--- src/rtl/toy_boot_memory_if.sv ---
// ---------------------------------------------------------------------------
// toy_boot_memory_if
// Processor memory bus between the toy processor (master) and the boot
// memory (slave).
//   addr   : processor memory address
//   d_out  : processor write data
//   rw     : 1 = read, 0 = write, qualified by mem_en
//   mem_en : bus access strobe
//   d_in   : registered read data returned to the processor
// ---------------------------------------------------------------------------
interface toy_boot_memory_if;
  logic [7:0] addr;
  logic [7:0] d_out;
  logic       rw;
  logic       mem_en;
  logic [7:0] d_in;

  modport master (
    output addr,
    output d_out,
    output rw,
    output mem_en,
    input  d_in
  );

  modport slave (
    input  addr,
    input  d_out,
    input  rw,
    input  mem_en,
    output d_in
  );
endinterface

--- src/rtl/toy_boot_memory.sv ---
// ---------------------------------------------------------------------------
// toy_boot_memory
// Unified 256x8 program/data memory with a boot loader. After reset a program
// is streamed in over a valid/ready byte interface while the processor is held
// in reset. After the last byte and a short hold, the processor is released
// and the memory serves its bus.
//
// Ports:
//   i_clk        system clock, rising edge
//   i_reset      synchronous active-high reset
//   bus          processor bus (slave modport): addr, d_out, rw, mem_en, d_in
//   i_ld_valid   loader byte valid
//   i_ld_data    loader byte
//   i_ld_last    final loader byte marker, sampled with i_ld_valid
//   o_ld_ready   loader byte accepted when i_ld_valid && o_ld_ready
//   o_cpu_reset  processor reset, high during LOAD and HOLD
//   o_boot_done  high in RUN
//   o_wp_err     one-cycle pulse on a dropped protected write
//
// Build option:
//   MEM_WRITE_PROTECT_EN  when defined, processor writes below PROTECT_TOP are
//                         dropped and flagged on o_wp_err. When undefined all
//                         writes are performed and o_wp_err stays 0.
// ---------------------------------------------------------------------------
module toy_boot_memory #(
  parameter logic [7:0]  LOAD_BASE   = 8'h00,
  parameter int unsigned HOLD_CYCLES = 2,
  parameter logic [7:0]  PROTECT_TOP = 8'h80
) (
  input  logic                     i_clk,
  input  logic                     i_reset,
  toy_boot_memory_if.slave         bus,
  input  logic                     i_ld_valid,
  input  logic [7:0]               i_ld_data,
  input  logic                     i_ld_last,
  output logic                     o_ld_ready,
  output logic                     o_cpu_reset,
  output logic                     o_boot_done,
  output logic                     o_wp_err
);

  // state  | meaning
  // S_LOAD | accept loader bytes into mem[ptr], processor held in reset
  // S_HOLD | count HOLD_CYCLES with processor still in reset
  // S_RUN  | processor released, bus reads/writes served

  typedef enum logic [1:0] {
    S_LOAD = 2'd0,
    S_HOLD = 2'd1,
    S_RUN  = 2'd2
  } state_t;

  state_t     r_state;
  logic [7:0] r_ptr;
  logic [3:0] r_hold_cnt;
  logic       r_ld_ready;
  logic       r_cpu_reset;
  logic       r_boot_done;
  logic       r_wp_err;
  logic [7:0] r_d_in;
  logic [7:0] r_mem [256];

  logic       w_ld_accept;
  logic [7:0] w_ptr_next;
  logic       w_bus_wr;
  logic       w_bus_rd;
  logic       w_wp_hit;
  logic       w_mem_we;
  logic [7:0] w_mem_addr;
  logic [7:0] w_mem_wdata;

  // r_ld_ready is only ever set while in LOAD; the state term keeps the
  // accept strictly tied to LOAD regardless.
  assign w_ld_accept = (r_state == S_LOAD) && r_ld_ready && i_ld_valid && !i_reset;
  assign w_ptr_next  = r_ptr + 8'd1;
  assign w_bus_wr    = (r_state == S_RUN) && bus.mem_en && !bus.rw && !i_reset;
  assign w_bus_rd    = (r_state == S_RUN) && bus.mem_en &&  bus.rw;

`ifdef MEM_WRITE_PROTECT_EN
  assign w_wp_hit = w_bus_wr && (bus.addr < PROTECT_TOP);
`else
  assign w_wp_hit = 1'b0;
`endif

  // Loader and processor never write in the same state, so a simple mux on
  // the accept is enough to share the single write port.
  assign w_mem_we    = w_ld_accept || (w_bus_wr && !w_wp_hit);
  assign w_mem_addr  = w_ld_accept ? r_ptr     : bus.addr;
  assign w_mem_wdata = w_ld_accept ? i_ld_data : bus.d_out;

  // Contents survive reset; a re-load only overwrites what it writes.
  always_ff @(posedge i_clk) begin
    if (w_mem_we) begin
      r_mem[w_mem_addr] <= w_mem_wdata;
    end
  end

  always_ff @(posedge i_clk) begin
    if (i_reset) begin
      r_state     <= S_LOAD;
      r_ptr       <= LOAD_BASE;
      r_hold_cnt  <= 4'd0;
      r_ld_ready  <= 1'b0;
      r_cpu_reset <= 1'b1;
      r_boot_done <= 1'b0;
      r_wp_err    <= 1'b0;
      r_d_in      <= 8'h00;
    end else begin
      r_wp_err <= w_wp_hit;
      case (r_state)
        S_LOAD: begin
          r_ld_ready  <= 1'b1;
          r_cpu_reset <= 1'b1;
          r_boot_done <= 1'b0;
          if (w_ld_accept) begin
            r_ptr <= w_ptr_next;
            // Wrapping back to LOAD_BASE means this was the 256th byte.
            if (i_ld_last || (w_ptr_next == LOAD_BASE)) begin
              r_state    <= S_HOLD;
              r_ld_ready <= 1'b0;
              r_hold_cnt <= 4'(HOLD_CYCLES);
            end
          end
        end
        S_HOLD: begin
          r_ld_ready <= 1'b0;
          if (r_hold_cnt <= 4'd1) begin
            r_state     <= S_RUN;
            r_cpu_reset <= 1'b0;
            r_boot_done <= 1'b1;
            r_hold_cnt  <= 4'd0;
          end else begin
            r_hold_cnt <= r_hold_cnt - 4'd1;
          end
        end
        S_RUN: begin
          r_ld_ready  <= 1'b0;
          r_cpu_reset <= 1'b0;
          r_boot_done <= 1'b1;
          if (w_bus_rd) begin
            r_d_in <= r_mem[bus.addr];
          end
        end
        default: begin
          r_state <= S_LOAD;
        end
      endcase
    end
  end

  assign o_ld_ready  = r_ld_ready;
  assign o_cpu_reset = r_cpu_reset;
  assign o_boot_done = r_boot_done;
  assign o_wp_err    = r_wp_err;
  assign bus.d_in    = r_d_in;

endmodule

--- src/flat_wrapper.sv ---
// flat-port wrapper written by rule: the top's interface ports become plain ports
module toy_boot_memory_flat 
#(
  parameter logic [7:0]  LOAD_BASE   = 8'h00,
  parameter int unsigned HOLD_CYCLES = 2,
  parameter logic [7:0]  PROTECT_TOP = 8'h80
)
  (i_clk, i_reset, i_ld_valid, i_ld_data, i_ld_last, o_ld_ready, o_cpu_reset, o_boot_done, o_wp_err, bus_addr, bus_d_out, bus_rw, bus_mem_en, bus_d_in);
  toy_boot_memory_if bus_i ();
  input  logic i_clk;
  input  logic i_reset;
  input  logic i_ld_valid;
  input  logic [7:0] i_ld_data;
  input  logic i_ld_last;
  output logic o_ld_ready;
  output logic o_cpu_reset;
  output logic o_boot_done;
  output logic o_wp_err;
  input wire logic [$bits(bus_i.addr)-1:0] bus_addr;
  input wire logic [$bits(bus_i.d_out)-1:0] bus_d_out;
  input wire logic [$bits(bus_i.rw)-1:0] bus_rw;
  input wire logic [$bits(bus_i.mem_en)-1:0] bus_mem_en;
  output wire logic [$bits(bus_i.d_in)-1:0] bus_d_in;
  assign bus_i.addr = bus_addr;
  assign bus_i.d_out = bus_d_out;
  assign bus_i.rw = bus_rw;
  assign bus_i.mem_en = bus_mem_en;
  assign bus_d_in = bus_i.d_in;
  toy_boot_memory #(.LOAD_BASE(LOAD_BASE), .HOLD_CYCLES(HOLD_CYCLES), .PROTECT_TOP(PROTECT_TOP)) u_core (.i_clk(i_clk), .i_reset(i_reset), .bus(bus_i), .i_ld_valid(i_ld_valid), .i_ld_data(i_ld_data), .i_ld_last(i_ld_last), .o_ld_ready(o_ld_ready), .o_cpu_reset(o_cpu_reset), .o_boot_done(o_boot_done), .o_wp_err(o_wp_err));
endmodule
--- config.mk ---
export PLATFORM = asap7
export DESIGN_NAME = toy_boot_memory_flat
export DESIGN_NICKNAME = d
export VERILOG_FILES = /design/src/rtl/toy_boot_memory_if.sv /design/src/rtl/toy_boot_memory.sv /design/src/flat_wrapper.sv
export SDC_FILE = /design/constraint.sdc
export NUM_CORES = 2
export LEC_CHECK = 0
export BUFFER_PORTS_ARGS = -buffer_cell BUFx2_ASAP7_75t_R
export CAP_MARGIN = 20
export CORE_MARGIN = 1
export CORE_UTILIZATION = 65
export CORNER = WC
export CTS_BUF_LIST = BUFx4_ASAP7_75t_R BUFx8_ASAP7_75t_R BUFx16f_ASAP7_75t_R
export CTS_CLUSTER_DIAMETER = 40
export CTS_CLUSTER_SIZE = 16
export DETAILED_ROUTE_END_ITERATION = 10
export PLACE_DENSITY = 0.86
export SLEW_MARGIN = 20
export SYNTH_ARGS = -nofsm -noshare
export SYNTH_HDL_FRONTEND = slang
export SYNTH_SLANG_ARGS = --single-unit
--- constraint.sdc ---
# times in ps, capacitances in fF
create_clock -name i_clk -period 1340 [get_ports i_clk]
set_input_delay 268 -clock i_clk [delete_from_list [all_inputs] [get_ports i_clk]]
set_output_delay 268 -clock i_clk [all_outputs]
set_load 2 [all_outputs]
==> results by group <==
Status
  • Status: complete, no violations

Power and ir drop
  • Peak supply drop: 1429 uV
  • Lkg Pwr: 19590 nW
  • Power per cell area: 2269 nW/um^2

Floorplan
  • Ports: 42
  • Die area: 2412 um^2
  • Cell Rows: 174
  • Core box area: 2210 um^2
  • Chip width: 49.11 um
  • Die Y: 49.11 um
  • Starting Density: 65.28%

Timing
  • Max_slew headroom: 17.26%
  • Worst Skew: 17.29 ps
  • Setup_tns: 0 ps
  • Final period demand of the worst path: 942.1 ps
  • Hold Vio Cnt, Final: 0
  • RSZ-0062 raised after global routing: false
  • Period Utilization, post-route: 70.31%
  • Worst Tran Pin Value: 264.8 ps
  • Final setup vio count: 0
  • Maximum clock frequency: 1.061 GHz
  • Fin. max-slew vios: 0

Flow run
  • Max-Cap Viols: 0

Cells and area
  • Fin cells: 10880
  • Storage cell area: 604.5 um^2
  • Core Util, Final: 65.74%
  • Layout Nets: 10460
  • Finished Cell Area: 1453 um^2
  • Area Overhead vs Synth: 0.7018%
  • Share of layout cells above drive strength 1: 37.35%
  • Filler Cell Count: 10320
  • Multi-input logic area: 727.1 um^2
  • ANT cells: 0

Clock tree
  • Clock sinks: 2073
  • Clk Latency, worst-skew pair: 150 ps
  • CTS tree: done
  • Total CTS buffers: 147
  • Root Driver: BUFx16f
  • Clock Path Buffers: 3
  • Max H-tree Level: 4
  • Post-cts resize count: 0
  • Post CTS Setup Buffer Count: 0
  • Clk slew on worst S/H paths: 19 ps
  • CTS Hold Buffers Added: 0

Drt
  • WL M3: 16.63 mm
  • Drt drc: 0
  • Drt wl/cell: 3.160 um
  • Top Layer Used: M6
  • DRT iter0 DRCs: 2665
  • Vias: 100300
  • Final ANT Viol Nets: 0
  • Drt total wl: 34.38 mm
  • 1st-pass router iterations: 4
  • Vias/cell: 9.223
  • M4 wire length: 5.988 mm
  • M2 wire length: 11.01 mm

Logic synthesis
  • Main synth FF type: DFFHQNx1
  • Yosys Warn Count: 1
  • Asr flop ratio synth: 0%
  • Top-area cell type share of the netlist area: 41.91%
  • Post-synthesis register bit count: 2073
  • Biggest area consumer among synthesized cells: DFFHQNx1
  • Cell area after synthesis: 1442 um^2
  • Register area share after synthesis: 41.91%
  • Syn Inst Count: 11070
  • Syn nets: 11100
  • Top cells by area in the synthesized netlist: DFFHQNx1 (42%), OA21x2 (15%), NAND2x1 (13%), AO21x1 (6.0%), OA211x2 (5.7%)
  • Avg Inst Size Synth: 0.1303 um^2
  • Synth cell types: 43

Hold path
  • Hold_sp: u_core.o_cpu_reset
  • Hold Crit Class: reg -> reg
  • Hold endpoint: u_core.o_cpu_reset
  • Hold path cells: 1

Worst setup path
  • Max FO, Critical Path: 50
  • Data arrival time of the worst path: 1053 ps
  • FF-to-FF path depth: 9
  • R2R setup slack: 455 ps
  • Critical Path Slowest Stage Cell: BUFx2
  • Critical-path cell list: BUFx2 -> INVx1 -> AND5x1 -> BUFx4f -> BUFx4f -> OA21x2 -> NAND2x2 -> NOR2x1 -> BUFx6f -> BUFx2 -> NAND2x1 -> NAND2x1 -> OA21x2
  • WS Path Type: in -> reg
  • Worst EP required: 1451 ps
  • R2R Path Start: u_core.r_state[0]
  • RR Endpoint: u_core.r_mem[225][3]
  • Crit end category: register
  • Worst Setup Start Kind: input port
  • Worst path max stage delay: 127 ps

Global routing
  • All-Layer GR Usage: 16.44%
  • Vias in the first global route: 87880
  • First-pass GRT wire length: 50.72 mm
  • Largest net degree at the start of global routing: 91
  • Grt total ovfl: 0

Place
  • Placed cells: 10700
  • DP HPWL: 20.99 mm
  • RD Place Congestion: 0.6002
  • PortBufs: 40
  • DP Area: 1397 um^2
-- through the flow --
| stage | setup slack (ps) | hold WS, ps | total power, W |
|---|---|---|---|
| floorplan | 571.0 | 74.11 | 0.002123 |
| global placement | 265.0 | 76.10 | 0.002181 |
| detailed placement | 265.2 | 77.32 | 0.002188 |
| CTS | 420.4 | 77.57 | 0.003276 |
| global route | 402.3 | 79.47 | 0.003349 |
| finish | 397.9 | 77.58 | 0.003297 |
-- state kept, by name, summed over array words and instances (netlist names) --
register            count
u_core.r_ptr            8
u_core.o_cpu_reset      1
u_core.o_ld_ready       1
u_core.o_boot_done      1
u_core.bus.d_in         8
u_core.r_state          2
u_core.r_hold_cnt       4
u_core.r_mem         2048
-- cell usage after synthesis, types with 116 or more instances --
cell type  instances
BUFx3            203
AO21x1           985
INVx1            668
OA211x2          702
AOI211x1         129
BUFx2            801
AND2x2           160
NAND2x2          116
DFFHQNx1        2073
NAND2x1         2221
OA21x2          2132
OR2x2            216
-- logic make-up (layout without fill, tap and decap cells) --
kind of cell              after synthesis  after routing  synth area share (%)
DFF                                  2073           2073                 41.91
AOI/OAI and AO/OA                    4255           4255                 31.32
and+or+nand+nor                      3025           3025                 19.05
xor gates and xnor gates                2              2               0.02224
buffers and inverters                1714           1087                 7.696
other                                   1              1              0.003032
-- cells in the final DEF, fill, tap and decap left out, types with 109 or more instances in the layout --
cell      synthesis  routed
AO21x1          985     977
BUFx16f           0     159
NAND2x1        2221    2221
NOR2x1          109     109
OR2x2           216     216
AOI211x1        129     129
OA211x2         702     702
AND2x2          160     160
OA21x2         2132    2132
INVx1           668     664
DFFHQNx1       2073    2073
NAND2x2         116     116
-- routing by layer --
metal / vias up / global-route usage, %
M7: - / 0
M2: 54950 / 38.72
M3: 8659 / 33.52
M5: 12 / 2.443
M6: 0 / 0.08869
M4: 625 / 5.517
M1: 36090 / -
-- worst max-delay path by stage --
stage / startpoint / to / slack (ps) / depth (start not counted)
6_report: i_reset / u_core.r_mem[17][7] / 398 / 13
5_1_grt: i_reset / u_core.r_mem[18][0] / 402 / 13
4_1_cts: i_reset / u_core.r_mem[17][6] / 420 / 10
3_5_place_dp: i_reset / u_core.r_mem[17][6] / 265 / 10
3_3_place_gp: i_reset / u_core.r_mem[107][7] / 265 / 9
2_1_floorplan: i_reset / u_core.r_mem[217][4] / 571 / 11
-- where the power goes --
| part | total, W | internal, W | leakage (nW) | switching [W] |
|---|---|---|---|---|
| clock | 0.00113 | 0.000617 | 1120 | 0.000516 |
| combinational | 0.000532 | 0.000219 | 12100 | 0.000302 |
| sequential | 0.00163 | 0.00159 | 6400 | 0.0000378 |
-- area by class of cell --
cell class                 count  share of cell area [%]
clock buffer                 153                   3.378
clock inverter                10                  0.1827
inverter                     671                   2.046
multi-input combinational   7282                   50.05
sequential                  2073                   41.61
tap                          436                  0.8752
tie                            1                0.003011
timing repair buffer         253                   1.849
-- critical path, delay by kind of cell --
| kind | cells | cell delay (ps) |
|---|---|---|
| compound gates | 2 | 92 |
| buf+inv | 6 | 360 |
| simple gates | 5 | 282 |
(Power assumes the default switching activity.)
